`src/rtl/axi_master_lite_if.sv`:
```
// AXI4-Lite bus bundle between axi_master_lite and its slave.
// The master modport is the view taken by the master; the slave modport is the mirror image.
interface axi_master_lite_if #(
   parameter int ADDR_WIDTH = 32,
   parameter int DATA_WIDTH = 32,
   parameter int STRB_WIDTH = DATA_WIDTH / 8
);
   logic                  awvalid;
   logic                  awready;
   logic [ADDR_WIDTH-1:0] awaddr;
   logic                  wvalid;
   logic                  wready;
   logic [DATA_WIDTH-1:0] wdata;
   logic [STRB_WIDTH-1:0] wstrb;
   logic                  bvalid;
   logic                  bready;
   logic [1:0]            bresp;
   logic                  arvalid;
   logic                  arready;
   logic [ADDR_WIDTH-1:0] araddr;
   logic                  rvalid;
   logic                  rready;
   logic [DATA_WIDTH-1:0] rdata;
   logic [1:0]            rresp;

   modport master (
      output awvalid, awaddr, wvalid, wdata, wstrb, bready, arvalid, araddr, rready,
      input  awready, wready, bvalid, bresp, arready, rvalid, rdata, rresp
   );

   modport slave (
      input  awvalid, awaddr, wvalid, wdata, wstrb, bready, arvalid, araddr, rready,
      output awready, wready, bvalid, bresp, arready, rvalid, rdata, rresp
   );
endinterface

```
`src/rtl/axi_master_lite.sv`:
```
// AXI4-Lite single-outstanding master: one command in, one AXI transaction out, one response back.
// Define AXI_MST_TIMEOUT_EN to build a watchdog that aborts a stalled transaction after TIMEOUT_CYCLES.
module axi_master_lite #(
   parameter int unsigned           ADDR_WIDTH     = 32,
   parameter int unsigned           DATA_WIDTH     = 32,
   parameter int unsigned           STRB_WIDTH     = DATA_WIDTH / 8,
   parameter logic [ADDR_WIDTH-1:0] BASE_ADDR      = ADDR_WIDTH'(32'hFFFF_0000),
   parameter int unsigned           TIMEOUT_CYCLES = 256
) (
   input  logic                  aclk,
   input  logic                  arst_n,
   input  logic                  cmd_valid,
   output logic                  cmd_ready,
   input  logic                  cmd_write,
   input  logic [ADDR_WIDTH-1:0] cmd_addr,
   input  logic [DATA_WIDTH-1:0] cmd_wdata,
   input  logic [STRB_WIDTH-1:0] cmd_wstrb,
   output logic                  rsp_valid,
   input  logic                  rsp_ready,
   output logic                  rsp_write,
   output logic [DATA_WIDTH-1:0] rsp_rdata,
   output logic [1:0]            rsp_resp,
   axi_master_lite_if.master     axi
);

   typedef enum logic [2:0] {
      IDLE,
      WR_REQ,
      WR_RESP,
      RD_REQ,
      RD_DATA,
      RSP
   } state_t;

   state_t                state;
   logic                  aw_valid_q;
   logic                  w_valid_q;
   logic                  b_ready_q;
   logic                  ar_valid_q;
   logic                  r_ready_q;
   logic                  aw_done;
   logic                  w_done;
   logic [ADDR_WIDTH-1:0] awaddr_q;
   logic [ADDR_WIDTH-1:0] araddr_q;
   logic [DATA_WIDTH-1:0] wdata_q;
   logic [STRB_WIDTH-1:0] wstrb_q;
   logic                  tmo_hit;

   if (TIMEOUT_CYCLES < 1) begin : g_bad_timeout
      $error("axi_master_lite: TIMEOUT_CYCLES must be at least 1");
   end

   // Every bus output comes straight from a flop, so nothing depends combinationally on a ready.
   assign axi.awvalid = aw_valid_q;
   assign axi.awaddr  = awaddr_q;
   assign axi.wvalid  = w_valid_q;
   assign axi.wdata   = wdata_q;
   assign axi.wstrb   = wstrb_q;
   assign axi.bready  = b_ready_q;
   assign axi.arvalid = ar_valid_q;
   assign axi.araddr  = araddr_q;
   assign axi.rready  = r_ready_q;

`ifdef AXI_MST_TIMEOUT_EN
   localparam int unsigned TMO_W = $clog2(TIMEOUT_CYCLES + 1);

   state_t           state_d;
   logic             busy;
   logic [TMO_W-1:0] tmo_cnt;
   logic [TMO_W-1:0] tmo_elapsed;

   assign busy        = (state == WR_REQ) || (state == WR_RESP) ||
                        (state == RD_REQ) || (state == RD_DATA);
   // A state differing from last cycle's means this is its first cycle: count restarts at zero.
   assign tmo_elapsed = (state == state_d) ? tmo_cnt : '0;
   assign tmo_hit     = busy && (tmo_elapsed == TMO_W'(TIMEOUT_CYCLES - 1));

   always_ff @(posedge aclk or negedge arst_n) begin
      if (!arst_n) begin
         state_d <= IDLE;
         tmo_cnt <= '0;
      end else begin
         state_d <= state;
         tmo_cnt <= busy ? tmo_elapsed + 1'b1 : '0;
      end
   end
`else
   assign tmo_hit = 1'b0;
`endif

   // NOTE: non-blocking assignments only, so every branch below reads the pre-edge register values.
   always_ff @(posedge aclk or negedge arst_n) begin
      if (!arst_n) begin
         // NOTE: payload registers are reset as well, so the bus shows all zeros while in reset.
         state      <= IDLE;
         cmd_ready  <= 1'b0;
         aw_valid_q <= 1'b0;
         w_valid_q  <= 1'b0;
         b_ready_q  <= 1'b0;
         ar_valid_q <= 1'b0;
         r_ready_q  <= 1'b0;
         aw_done    <= 1'b0;
         w_done     <= 1'b0;
         awaddr_q   <= '0;
         araddr_q   <= '0;
         wdata_q    <= '0;
         wstrb_q    <= '0;
         rsp_valid  <= 1'b0;
         rsp_write  <= 1'b0;
         rsp_rdata  <= '0;
         rsp_resp   <= 2'b00;
      end else if (tmo_hit) begin
         // Recovery abort: drop everything and report a decode error to the command side.
         aw_valid_q <= 1'b0;
         w_valid_q  <= 1'b0;
         b_ready_q  <= 1'b0;
         ar_valid_q <= 1'b0;
         r_ready_q  <= 1'b0;
         rsp_resp   <= 2'b11;
         rsp_valid  <= 1'b1;
         state      <= RSP;
      end else begin
         case (state)
            IDLE: begin
               cmd_ready <= 1'b1;
               if (cmd_valid && cmd_ready) begin
                  cmd_ready <= 1'b0;
                  if (cmd_write) begin
                     awaddr_q   <= BASE_ADDR + cmd_addr;
                     wdata_q    <= cmd_wdata;
                     wstrb_q    <= cmd_wstrb;
                     aw_valid_q <= 1'b1;
                     w_valid_q  <= 1'b1;
                     aw_done    <= 1'b0;
                     w_done     <= 1'b0;
                     state      <= WR_REQ;
                  end else begin
                     araddr_q   <= BASE_ADDR + cmd_addr;
                     ar_valid_q <= 1'b1;
                     state      <= RD_REQ;
                  end
               end
            end
            WR_REQ: begin
               // Address and data channels retire independently; move on once both have.
               if (aw_valid_q && axi.awready) begin
                  aw_valid_q <= 1'b0;
                  aw_done    <= 1'b1;
               end
               if (w_valid_q && axi.wready) begin
                  w_valid_q <= 1'b0;
                  w_done    <= 1'b1;
               end
               if (aw_done && w_done) begin
                  b_ready_q <= 1'b1;
                  state     <= WR_RESP;
               end
            end
            WR_RESP: begin
               if (axi.bvalid && b_ready_q) begin
                  b_ready_q <= 1'b0;
                  rsp_resp  <= axi.bresp;
                  rsp_write <= 1'b1;
                  rsp_valid <= 1'b1;
                  state     <= RSP;
               end
            end
            RD_REQ: begin
               if (ar_valid_q && axi.arready) begin
                  ar_valid_q <= 1'b0;
                  r_ready_q  <= 1'b1;
                  state      <= RD_DATA;
               end
            end
            RD_DATA: begin
               if (axi.rvalid && r_ready_q) begin
                  r_ready_q <= 1'b0;
                  rsp_rdata <= axi.rdata;
                  rsp_resp  <= axi.rresp;
                  rsp_write <= 1'b0;
                  rsp_valid <= 1'b1;
                  state     <= RSP;
               end
            end
            RSP: begin
               if (rsp_ready) begin
                  rsp_valid <= 1'b0;
                  cmd_ready <= 1'b1;
                  state     <= IDLE;
               end
            end
            default: state <= IDLE;
         endcase
      end
   end

endmodule
```
`src/flat_wrapper.sv`:
```
// flat-port wrapper written by rule: the top's interface ports become plain ports
module axi_master_lite_flat 
#(
   parameter int unsigned           ADDR_WIDTH     = 32,
   parameter int unsigned           DATA_WIDTH     = 32,
   parameter int unsigned           STRB_WIDTH     = DATA_WIDTH / 8,
   parameter logic [ADDR_WIDTH-1:0] BASE_ADDR      = ADDR_WIDTH'(32'hFFFF_0000),
   parameter int unsigned           TIMEOUT_CYCLES = 256
)
  (aclk, arst_n, cmd_valid, cmd_ready, cmd_write, cmd_addr, cmd_wdata, cmd_wstrb, rsp_valid, rsp_ready, rsp_write, rsp_rdata, rsp_resp, axi_awvalid, axi_awaddr, axi_wvalid, axi_wdata, axi_wstrb, axi_bready, axi_arvalid, axi_araddr, axi_rready, axi_awready, axi_wready, axi_bvalid, axi_bresp, axi_arready, axi_rvalid, axi_rdata, axi_rresp);
  axi_master_lite_if #(.ADDR_WIDTH(ADDR_WIDTH), .DATA_WIDTH(DATA_WIDTH), .STRB_WIDTH(STRB_WIDTH)) axi_i ();
  input  logic aclk;
  input  logic arst_n;
  input  logic cmd_valid;
  output logic cmd_ready;
  input  logic cmd_write;
  input  logic [ADDR_WIDTH-1:0] cmd_addr;
  input  logic [DATA_WIDTH-1:0] cmd_wdata;
  input  logic [STRB_WIDTH-1:0] cmd_wstrb;
  output logic rsp_valid;
  input  logic rsp_ready;
  output logic rsp_write;
  output logic [DATA_WIDTH-1:0] rsp_rdata;
  output logic [1:0] rsp_resp;
  output wire logic [$bits(axi_i.awvalid)-1:0] axi_awvalid;
  output wire logic [$bits(axi_i.awaddr)-1:0] axi_awaddr;
  output wire logic [$bits(axi_i.wvalid)-1:0] axi_wvalid;
  output wire logic [$bits(axi_i.wdata)-1:0] axi_wdata;
  output wire logic [$bits(axi_i.wstrb)-1:0] axi_wstrb;
  output wire logic [$bits(axi_i.bready)-1:0] axi_bready;
  output wire logic [$bits(axi_i.arvalid)-1:0] axi_arvalid;
  output wire logic [$bits(axi_i.araddr)-1:0] axi_araddr;
  output wire logic [$bits(axi_i.rready)-1:0] axi_rready;
  input wire logic [$bits(axi_i.awready)-1:0] axi_awready;
  input wire logic [$bits(axi_i.wready)-1:0] axi_wready;
  input wire logic [$bits(axi_i.bvalid)-1:0] axi_bvalid;
  input wire logic [$bits(axi_i.bresp)-1:0] axi_bresp;
  input wire logic [$bits(axi_i.arready)-1:0] axi_arready;
  input wire logic [$bits(axi_i.rvalid)-1:0] axi_rvalid;
  input wire logic [$bits(axi_i.rdata)-1:0] axi_rdata;
  input wire logic [$bits(axi_i.rresp)-1:0] axi_rresp;
  assign axi_awvalid = axi_i.awvalid;
  assign axi_awaddr = axi_i.awaddr;
  assign axi_wvalid = axi_i.wvalid;
  assign axi_wdata = axi_i.wdata;
  assign axi_wstrb = axi_i.wstrb;
  assign axi_bready = axi_i.bready;
  assign axi_arvalid = axi_i.arvalid;
  assign axi_araddr = axi_i.araddr;
  assign axi_rready = axi_i.rready;
  assign axi_i.awready = axi_awready;
  assign axi_i.wready = axi_wready;
  assign axi_i.bvalid = axi_bvalid;
  assign axi_i.bresp = axi_bresp;
  assign axi_i.arready = axi_arready;
  assign axi_i.rvalid = axi_rvalid;
  assign axi_i.rdata = axi_rdata;
  assign axi_i.rresp = axi_rresp;
  axi_master_lite #(.ADDR_WIDTH(ADDR_WIDTH), .DATA_WIDTH(DATA_WIDTH), .STRB_WIDTH(STRB_WIDTH), .BASE_ADDR(BASE_ADDR), .TIMEOUT_CYCLES(TIMEOUT_CYCLES)) u_core (.aclk(aclk), .arst_n(arst_n), .cmd_valid(cmd_valid), .cmd_ready(cmd_ready), .cmd_write(cmd_write), .cmd_addr(cmd_addr), .cmd_wdata(cmd_wdata), .cmd_wstrb(cmd_wstrb), .rsp_valid(rsp_valid), .rsp_ready(rsp_ready), .rsp_write(rsp_write), .rsp_rdata(rsp_rdata), .rsp_resp(rsp_resp), .axi(axi_i));
endmodule
```
`config.mk`:
```
export PLATFORM = ihp-sg13g2
export DESIGN_NAME = axi_master_lite_flat
export DESIGN_NICKNAME = d
export VERILOG_FILES = /design/src/rtl/axi_master_lite_if.sv /design/src/rtl/axi_master_lite.sv /design/src/flat_wrapper.sv
export SDC_FILE = /design/constraint.sdc
export NUM_CORES = 1
export LEC_CHECK = 0
export BUFFER_PORTS_ARGS = -buffer_cell sg13g2_buf_2
export CAP_MARGIN = 20
export CELL_PAD_IN_SITES_DETAIL_PLACEMENT = 0
export CELL_PAD_IN_SITES_GLOBAL_PLACEMENT = 1
export CORE_ASPECT_RATIO = 0.5
export CORE_MARGIN = 20
export CORE_UTILIZATION = 36
export CTS_CLUSTER_SIZE = 6
export DETAILED_ROUTE_END_ITERATION = 12
export HOLD_SLACK_MARGIN = 0.05
export PLACE_DENSITY = 0.87
export SYNTH_ARGS = -nofsm -noshare
export SYNTH_HDL_FRONTEND = slang
export SYNTH_SLANG_ARGS = --single-unit
```
`constraint.sdc`:
```
create_clock -name aclk -period 1.1 [get_ports aclk]
set_clock_uncertainty 0.05 [all_clocks]
set_input_delay 0.055 -clock aclk [delete_from_list [all_inputs] [get_ports aclk]]
set_output_delay 0.055 -clock aclk [all_outputs]
set_load 0.02 [all_outputs]
```
== Yosys cells after proc, flatten, opt, wreduce, memory -nomap -nowiden ==
Cells that the tools add are included.

* Add/subtract/negate cells: 1
* Multiply operators: 0
* Divide/modulo/power cells: 0
* Magnitude comparators: 0
* Equal/unequal tests: 15
* Shift operators: 0
* Muxes and demuxes: 41
* Bitwise gates (word level): 1
* Reductions and logical operators: 27

{| class="wikitable"
|+ Operators by type and width
! kind !! number
|-
| adder 32 bit (first input constant) || 1
|-
| 2-to-1 mux 1 bit || 20
|-
| 2-to-1 mux 3 bit || 6
|-
| case mux 1 bit (2 select lines) || 9
|-
| case mux 3 bit (6 select lines) || 1
|-
| AND reduction 4 bit || 4
|-
| AND reduction 3 bit || 5
|-
| != test 2 x 1 -> 1 bit (second input constant) || 7
|-
| nonzero test 2 bit || 6
|-
| logical AND 1 bit || 7
|-
| equality test 3 x 2 -> 1 bit (second input constant) || 2
|-
| equality test 3 bit (second input constant) || 2
|-
| 2-to-1 mux 2 bit || 3
|-
| != test 2 bit (second input constant) || 3
|-
| AND reduction 6 bit || 1
|-
| case mux 2 bit (2 select lines) || 1
|-
| AND reduction 2 bit || 2
|-
| equality test 3 x 1 -> 1 bit (second input constant) || 1
|-
| zero test 3 bit || 1
|-
| case mux 1 bit (3 select lines) || 1
|-
| nonzero test 3 bit || 1
|-
| inverter 1 bit || 1
|}

* Register bits after elaboration: 147
* Latch bits: 0
* Memory bits (writable): 0
* Memory bits (read-only): 0
* Input port bits: 114
* Memories: 0

== Longest topological paths before layout ==
Gate-level depths: netlist of run 1.

* Depth in word-level cells: 3
* Mapped depth: 7
* Gate-level depth less buffers: 5

== Least setup slack after synthesis of run 1 ==
Ideal clock, no wire load.

* Path kind: reg-to-reg
* From: register u_core.cmd_ready
* To: register u_core.wdata_q[26], in the netlist u_core.axi.wdata[26]
* Library setup time: 0.122 ns
* Data arrival time: 0.987 ns
* Data required time: 0.928 ns
* Path slack: -0.059 ns
* Cell stages (with the launch flop): 7
* Path buffers: 3
* Cells stage by stage: dfrbpq_1 nand3_1 nor4_1 buf_2 buf_4 buf_4 mux2_1

* Longest elaborated chain between the ends: 2

{| class="wikitable"
|+ Ends and longest elaborated chain
! element !! RTL line !! RTL
|-
| start, declared || axi_master_lite.sv:13 || <nowiki>output logic cmd_ready,</nowiki>
|-
| start signal, assigned || axi_master_lite.sv:96 || <nowiki>cmd_ready <= 1'b0;</nowiki>
|-
| start signal, assigned || axi_master_lite.sv:125 || <nowiki>cmd_ready <= 1'b1;</nowiki>
|-
| start signal, assigned || axi_master_lite.sv:127 || <nowiki>cmd_ready <= 1'b0;</nowiki>
|-
| logical AND 1 bit || axi_master_lite.sv:126 || <nowiki>if (cmd_valid && cmd_ready) begin</nowiki>
|-
| AND reduction 3 bit (no line) || n/a ||
|-
| end signal, assigned || axi_master_lite.sv:130 || <nowiki>wdata_q <= cmd_wdata;</nowiki>
|-
| end, declared || axi_master_lite.sv:45 || <nowiki>logic [DATA_WIDTH-1:0] wdata_q;</nowiki>
|}

No other way between the ends.
A chain may end at the register's enable or synchronous reset.

== Worst setup path in the final report of run 1 ==
* From: register u_core.cmd_ready
* To: register u_core.wdata_q[6], in the netlist u_core.axi.wdata[6]

The elaborated chain is that of the path after synthesis.

==> flow_summary.yaml, run 1 <==
cells_and_area:
  seq_area_um2: 7210
  fin_area_um2: 18100
  layout-drive-gt1-share_pct: 40.0
  n_antenna_cell: 0
  utilization_pct: 62.8
  n_fill_cell: 1248
  multi_input_area_um2: 3490
  area_growth_pct: 65.4
  finalNetCount: 1065
detailed_routing:
  finalWirelength_um: 33800
  wl_per_cell_um: 35.2
  route.metal4.wl_um: 1760
  drc_errors: 0
  firstDrtPassIters: 4
  drtIter0Drc: 339
  postRouteAntennaNets: 0
  routed_via_density: 5.95
  wl_metal2_um: 21800
  vias: 5726
  wl_metal3_um: 10300
timing:
  setup-violations-final: 92
  setup_slack_ns: -0.0836
  tightestPinTransition_ns: 0.236
  maxSlewHeadroom_pct: 90.6
  rsz0062_at_grt: "true"
  fmax_mhz: 845
  slew_violations: 0
  finalCritPeriodShare_pct: 108
  min_period_ns: 1.18
  hold_viol_final: 0
  drv_fanout: 1
yosys:
  synthTopCellsByCount: "dfrbpq_1, mux2_1, nor2_1"
  synth.net_count: 558
  postSynthCellCount: 444
  ys_ff_latch: 147
  yosysTopAreaCellShare_pct: 65.7
  synth.avg_cell_area_um2: 24.7
  synth_area_um2: 11000
  yosysMostFrequentCell: "dfrbpq_1"
  ys_seq_area_share_pct: 65.7
  synth_ff_type: "dfrbpq_1"
  synth_cell_types: 28
  synthTopCellsByArea: "dfrbpq_1, mux2_1, a21oi_1, nor2_1, xnor2_1"
  synth_largest_area_cell: "dfrbpq_1"
  synth_warnings: 1
worst_setup_path:
  crit_path_end_kind: "flip-flop"
  required_ns: 1.29
  critical_path.most_common_cell: "buf_16"
  cp_top_family: "simple AND/OR/NAND/NOR gates"
  reg2reg_slack_ns: -0.08
  critPathLaunchType: "flip-flop"
  arrival_ns: 1.37
  critPathMaxStageDelay_ns: 0.21
  reg2reg_depth: 6
  r2r-end: "u_core.axi.wdata[6]$_DFFE_PN0P_"
  worstPathMaxFanout: 8
  cp.depth: 6
  worst-path-buf-inv: 3
  critPathSlowestCell: "nor4_2"
  worstSetupPathType: "reg -> reg"
  worstPathCellList: "nand3_1 -> nor4_2 -> buf_8 -> buf_16 -> buf_16 -> mux2_1"
  critPathCapture: "u_core.axi.wdata[6]$_DFFE_PN0P_"
  startpoint: "u_core.cmd_ready$_DFFE_PN0P_"
  reg2reg_from: "u_core.cmd_ready$_DFFE_PN0P_"
place:
  gp_congestion: 0.486
  io_buffer_count: 255
  dp.final_hpwl_um: 22600
  placed_cell_area_um2: 13900
job:
  drv_cap: 0
floorplanning:
  coreArea_um2: 28900
  rows: 31
  fp.dieH_um: 163
  io_pins: 256
  tap-cell-count: 0
  initial_utilization_pct: 38.0
  die_width_um: 287
  die_area_um2: 46800
global_route:
  grt_pass1_wl_um: 46300
  grt_pass1_vias: 5647
  overflow: 0
  grt_max_degree: 17
  grtUsageTotal_pct: 8.78
  antenna_found_initial: 0
clocking:
  cts-htree-levels: 5
  clkTransAtPathRegs_ns: 0.03
  insertion_delay_ns: 0.36
  cts-root-buf: "buf_8"
  clock-sinks: 147
  cts-buffers-inserted: 49
  clockBufferDepth: 3
  cts_tree: "built"
run_status:
  status: "complete, but fails checks"
  violations: "fanout limit, setup timing"
power:
  leakagePower_nw: 887
  ir_drop_mv: 13.7
  power_density_nw_per_um2: 1380
worst_hold_path:
  worstHoldStart: "cmd_addr[22]"
  hp-class: "in -> reg"
==> report_power, final <==
group / internal [mW] / total (mW) / switching (mW)
clock: 4.34 / 6.31 / 1.96
combinational: 3.43 / 7.15 / 3.72
sequential: 10.6 / 11.6 / 0.993
==> registers in the layout, indices dropped and copies added, names as in the netlist <==
signal and flops:
u_core.w_done 1, u_core.axi.wstrb 4, u_core.axi.araddr 32, u_core.axi.bready 1, u_core.axi.awaddr 32, u_core.axi.arvalid 1
u_core.rsp_valid 1, u_core.axi.wvalid 1, u_core.axi.rready 1, u_core.axi.awvalid 1, u_core.cmd_ready 1, u_core.aw_done 1
u_core.state 3, u_core.rsp_rdata 32, u_core.rsp_write 1, u_core.axi.wdata 32, u_core.rsp_resp 2
==> worst min-delay path, stage by stage <==
cell      delay [ns]
buf_2           0.06
nor4_1          0.05
nand2b_1        0.06
nor3_2          0.04
xnor2_1         0.11
a21oi_1         0.06
==> layout make-up <==
class,instances,share of cell area [%]
clock inverter,13,0.390
inverter,11,0.350
clock buffer,49,8.30
sequential,147,39.8
timing repair buffer,482,31.9
multi-input combinational,260,19.3
==> layer usage <==
layer	up-vias	part of all wire, %	GRT usage, %
Metal1	2697	-	-
Metal2	2806	64	27.1
Metal3	223	30	9.91
Metal4	0	5.2	0.216
Metal5	-	0	0
==> through the flow <==
stage	setup TNS (ns)	hold WS [ns]	setup WS (ns)	power [mW]	std cells
3_3_place_gp	-0.220	0.192	-0.0340	17.6	758
4_1_cts	-0.00872	0.0629	-0.00872	24.4	951
5_1_grt	-9.82	0.0998	-0.146	25.9	962
2_1_floorplan	0	0.102	0.0257	14.6	444
6_report	-3.57	0.0581	-0.0836	25.1	962
3_5_place_dp	-0.761	0.195	-0.0437	17.8	760
==> cell families (layout without fill, tap and decap cells) <==
group	after synthesis	in the layout	synth area share (%)
DFF	147	147	65.7
muxes	107	107	17.7
and+or+nand+nor	89	89	7.34
AOI/OAI and AO/OA	51	51	4.34
buffers and inverters	37	555	3.16
xor gates and xnor gates	13	13	1.72
==> worst min-delay path by stage <==
stage | depth (start not counted) | end
after floorplan | 0 | u_core.aw_done$_DFFE_PN0P_
after global placement | 3 | u_core.w_done$_DFFE_PN0P_
after detailed placement | 2 | u_core.rsp_rdata[0]$_DFFE_PN0P_
after CTS | 6 | u_core.axi.araddr[30]$_DFFE_PN0P_
after global routing | 6 | u_core.axi.awaddr[30]$_DFFE_PN0P_
final | 6 | u_core.axi.awaddr[31]$_DFFE_PN0P_
==> cells in the final DEF, fill, tap and decap left out, types with 11 or more instances in the layout <==
master	Yosys	layout
mux2_1	107	107
buf_1	1	50
nor2_1	38	34
dlygate4sd3_1	0	122
dfrbpq_1	147	144
buf_8	1	54
xnor2_1	11	11
a21oi_1	37	34
buf_2	17	276
buf_16	0	24
inv_1	11	22
==> repair_timing <==
action                     4_1_cts  5_1_grt
setup endpoints to repair       47      133
cloned                           0        0
gates resized for setup         10       48
hold buffers                   123        0
setup buffers                    6       13
pin swaps                        1        8
hold endpoints to repair       154        0
Power figures use the tool's default switching activity.
==> inputs of run 2 (changes only) <==
--- a/config.mk
+++ b/config.mk
@@ -5,17 +5,17 @@
 export SDC_FILE = /design/constraint.sdc
 export NUM_CORES = 1
 export LEC_CHECK = 0
-export BUFFER_PORTS_ARGS = -buffer_cell sg13g2_buf_2
 export CAP_MARGIN = 20
 export CELL_PAD_IN_SITES_DETAIL_PLACEMENT = 0
 export CELL_PAD_IN_SITES_GLOBAL_PLACEMENT = 1
 export CORE_ASPECT_RATIO = 0.5
 export CORE_MARGIN = 20
-export CORE_UTILIZATION = 36
+export CORE_UTILIZATION = 40
 export CTS_CLUSTER_SIZE = 6
 export DETAILED_ROUTE_END_ITERATION = 12
+export DONT_BUFFER_PORTS = 1
 export HOLD_SLACK_MARGIN = 0.05
-export PLACE_DENSITY = 0.87
+export PLACE_DENSITY = 0.81
 export SYNTH_ARGS = -nofsm -noshare
 export SYNTH_HDL_FRONTEND = slang
 export SYNTH_SLANG_ARGS = --single-unit
==> flow_summary.yaml, run 2 (synthesis gave the netlist of run 1 again) <==
worst_setup_path:
  worstPathCellList: "nand3_1 -> nor4_2 -> buf_8 -> buf_16 -> buf_16 -> mux2_1"
  critPathLaunchType: "flip-flop"
  worst-path-buf-inv: 3
  required_ns: 1.28
  arrival_ns: 1.32
  cp_top_family: "buffers and inverters"
  worstPathMaxFanout: 8
  critPathMaxStageDelay_ns: 0.20
  critical_path.most_common_cell: "buf_16"
  startpoint: "u_core.cmd_ready$_DFFE_PN0P_"
  critPathSlowestCell: "dfrbpq_2"
  crit_path_end_kind: "flip-flop"
  reg2reg_depth: 6
  cp.depth: 6
  worstSetupPathType: "reg -> reg"
  reg2reg_from: "u_core.cmd_ready$_DFFE_PN0P_"
detailed_routing:
  drc_errors: 0
  postRouteAntennaNets: 0
  finalWirelength_um: 28000
  vias: 4475
  firstDrtPassIters: 4
  drtIter0Drc: 223
  wl_per_cell_um: 41.4
  routed_via_density: 6.61
clocking:
  clockBufferDepth: 3
  cts_tree: "built"
  cts-htree-levels: 5
  clock-sinks: 147
  clkTransAtPathRegs_ns: 0.03
  cts-buffers-inserted: 49
  insertion_delay_ns: 0.36
  cts-root-buf: "buf_8"
cells_and_area:
  layout-drive-gt1-share_pct: 16.4
  layout_commonest_cell: "dfrbpq_1"
  n_antenna_cell: 0
  area_growth_pct: 41.7
  finalNetCount: 780
  final_cell_mix: "dfrbpq_1, dlygate4sd3_1, mux2_1, buf_8, nor2_1"
timing:
  setup-violations-final: 49
  fmax_mhz: 876
  tightestPinTransition_ns: 0.211
  slew_violations: 0
  drv_fanout: 1
  finalCritPeriodShare_pct: 104
  setup_slack_ns: -0.0410
  hold_ws_ns: -0.243
  maxSlewHeadroom_pct: 91.6
  hold_viol_final: 147
  rsz0062_at_grt: "true"
  min_period_ns: 1.14
worst_hold_path:
  hp-class: "in -> async"
power:
  ir_drop_mv: 19.9
  power_density_nw_per_um2: 1480
  leakagePower_nw: 864
  power_mw: 23.1
global_route:
  antenna_found_initial: 0
  grt_max_degree: 148
  overflow: 0
  grt_pass1_wl_um: 38300
  grt_pass1_vias: 4486
  grtUsageTotal_pct: 8.05
floorplanning:
  io_pins: 256
  die_width_um: 274
  rows: 30
  die_area_um2: 43000
  fp.dieH_um: 157
  coreArea_um2: 26500
  initial_utilization_pct: 41.3
  tap-cell-count: 0
job:
  drv_cap: 0
place:
  dp.final_hpwl_um: 18300
  gp_congestion: 0.514
  dpl_worst_slack_ns: -0.0265
  io_buffer_count: 0
run_status:
  violations: "hold timing, fanout limit, setup timing"
  status: "complete, but fails checks"
run 2: path summary, 6_finish.rpt:
| path | to | slack (ns) |
|---|---|---|
| max | u_core.axi.awaddr[1]$_DFFE_PN0P_ | -0.04 |
| min | u_core.axi.awaddr[2]$_DFFE_PN0P_ | -0.24 |
| max reg2reg | u_core.axi.awaddr[1]$_DFFE_PN0P_ | -0.04 |
| min reg2reg | u_core.aw_done$_DFFE_PN0P_ | 0.27 |
| max in group asynchronous | u_core.rsp_rdata[12]$_DFFE_PN0P_ | 1.15 |
| min in group aclk | u_core.axi.araddr[29]$_DFFE_PN0P_ | 0.08 |
run 2: per-stage QoR:
stage	setup TNS [ns]	area, um^2	hold slack [ns]	instances	utilization, %
finish	-0.681	15500	-0.243	677	58.6
global route	-4.94	15500	-0.186	677	58.6
CTS	0	15000	-0.283	661	56.5
detailed placement	-0.454	11500	0.0964	486	43.5
global placement	-0.784	11500	0.0961	486	43.5
floorplan	0	11000	0.102	444	-
run 2: power breakdown:
part / switching, mW / total (mW) / internal, mW
Combinational: 1.29 / 3.42 / 2.13
Clock: 1.94 / 6.28 / 4.34
Sequential: 2.72 / 13.4 / 10.6
Total: 5.95 / 23.1 / 17.1
run 2: final cells by class:
class | instances | area [um^2]
fillers | 1209 | 11000
inverters | 11 | 65.3
clock buffers | 49 | 1500
flip-flops and latches | 147 | 7210
clock inverters | 13 | 70.8
repair buffers | 197 | 3240
multi-input cells | 260 | 3440
run 2: layer usage:
layer	up-vias	wire (um)	global-route usage (%)
Metal4	0	1020	0
Metal3	130	8720	9.33
Metal5	-	0	0
Metal1	2129	-	-
Metal2	2216	18300	25.0
run 2: timing repair:
action | CTS | global route
pin swaps | 0 | 2
endpoints found under the hold margin | 294 | 158
setup buffers | 2 | 6
cloned | 0 | 0
resized for setup | 11 | 33
endpoints found under the setup margin | 50 | 100
hold buffers | 111 | 10
==> inputs of run 3 (changes only) <==
--- a/config.mk
+++ b/config.mk
@@ -11,6 +11,7 @@
 export CORE_ASPECT_RATIO = 0.5
 export CORE_MARGIN = 20
 export CORE_UTILIZATION = 40
+export CTS_BUF_LIST = sg13g2_buf_8
 export CTS_CLUSTER_SIZE = 6
 export DETAILED_ROUTE_END_ITERATION = 12
 export DONT_BUFFER_PORTS = 1
==> flow_summary.yaml, run 3 (synthesis gave the netlist of run 1 again) <==
worst_setup_path:
  startpoint: "u_core.cmd_ready$_DFFE_PN0P_"
  worstSetupPathType: "reg -> reg"
  reg2reg_depth: 6
  critPathCapture: "u_core.axi.awaddr[6]$_DFFE_PN0P_"
  required_ns: 1.22
  worstPathMaxFanout: 8
  arrival_ns: 1.23
  crit_path_end_kind: "flip-flop"
  critPathLaunchType: "flip-flop"
  reg2reg_from: "u_core.cmd_ready$_DFFE_PN0P_"
  r2r-end: "u_core.axi.awaddr[6]$_DFFE_PN0P_"
  reg2reg_slack_ns: -0.007
timing:
  hold_viol_final: 161
  fmax_mhz: 904
  setup_tns_ns: -0.0155
  rsz0062_at_grt: "true"
  min_period_ns: 1.11
  slew_violations: 0
  maxSlewHeadroom_pct: 92.1
  finalCritPeriodShare_pct: 101
  tightestPinTransition_ns: 0.199
  drv_fanout: 1
  setup_slack_ns: -0.00655
  setup-violations-final: 6
  hold_ws_ns: -0.174
floorplanning:
  die_area_um2: 43000
  coreArea_um2: 26500
  rows: 30
  die_width_um: 274
  io_pins: 256
  fp.dieH_um: 157
  tap-cell-count: 0
  initial_utilization_pct: 41.3
global_route:
  grtUsageTotal_pct: 7.94
  grt_use_metal2_pct: 24.4
  grt_pass1_wl_um: 37900
  grt_max_degree: 148
  metal4_usage_pct: 0
  metal3_usage_pct: 9.43
  overflow: 0
  antenna_found_initial: 0
  grt_pass1_vias: 4510
  grt_busiest_layer: "Metal2"
detailed_routing:
  wl_per_cell_um: 40.7
  firstDrtPassIters: 4
  routed_via_density: 6.48
  drtIter0Drc: 270
  postRouteAntennaNets: 0
  drc_errors: 0
  vias: 4349
  finalWirelength_um: 27300
place:
  io_buffer_count: 0
  gp_congestion: 0.514
  dp.final_hpwl_um: 18300
  dpl_worst_slack_ns: -0.0265
run_status:
  status: "complete, but fails checks"
  violations: "hold timing, fanout limit, setup timing"
job:
  drv_cap: 0
cells_and_area:
  layout-drive-gt1-share_pct: 17.6
  layout_commonest_cell: "dfrbpq_1"
  final_cell_mix: "dfrbpq_1, dlygate4sd3_1, mux2_1, buf_8, a21oi_1"
  utilization_pct: 56.9
  finalNetCount: 774
  n_antenna_cell: 0
  area_growth_pct: 37.8
clocking:
  clock-sinks: 147
  insertion_delay_ns: 0.29
  cts_tree: "built"
  clkTransAtPathRegs_ns: 0.03
  cts-root-buf: "buf_8"
  clockBufferDepth: 3
  cts-htree-levels: 5
  cts-buffers-inserted: 49
power:
  power_mw: 21.7
  power_density_nw_per_um2: 1440
  ir_drop_mv: 19.0
  leakagePower_nw: 877
worst_hold_path:
  hp-class: "in -> async"
-- run 3: report_power, final --
part / switching [mW] / internal (mW)
clock: 1.75 / 3.29
sequential: 2.71 / 10.6
combinational: 1.24 / 2.10
-- run 3: worst min path at each step --
| stage | end | slack (ns) |
|---|---|---|
| final | u_core.axi.awaddr[2]$_DFFE_PN0P_ | -0.17 |
| after global routing | u_core.axi.awaddr[14]$_DFFE_PN0P_ | -0.13 |
| after CTS | u_core.axi.araddr[16]$_DFFE_PN0P_ | -0.22 |
| after detailed placement | u_core.axi.araddr[16]$_DFFE_PN0P_ | 0.1 |
| after global placement | u_core.axi.araddr[16]$_DFFE_PN0P_ | 0.1 |
| after floorplan | u_core.aw_done$_DFFE_PN0P_ | 0.10 |
-- run 3: layer usage --
metal	up-vias	wire length (um)
Metal3	108	8560
Metal5	-	10
Metal2	2124	18000
Metal4	4	718
Metal1	2113	-
-- run 3: through the flow --
stage / cells / cell area [um^2]
2_1_floorplan: 444 / 11000
3_3_place_gp: 486 / 11500
3_5_place_dp: 486 / 11500
4_1_cts: 661 / 14600
5_1_grt: 671 / 15100
6_report: 671 / 15100
-- run 3: final cells by class --
class,instances,area [um^2]
fill,1242,11400
sequential,147,7210
multi-input combinational,260,3480
timing repair buffer,191,3120
clock buffer,49,1160
clock inverter,13,70.8
inverter,11,63.5
-- run 3: critical path: stages, from the launching register on --
cell and delay (ns):
dfrbpq_2 0.19, nand3_1 0.11, nor4_2 0.17, buf_8 0.13, buf_16 0.08, buf_8 0.08
mux2_1 0.17
-- run 3: timing repair --
item                       CTS  global route
resized for setup            9            45
hold buffers               111             4
setup endpoints to repair   56            96
hold endpoints to repair   294           110
setup buffers                2             6
pin swaps                    0             4
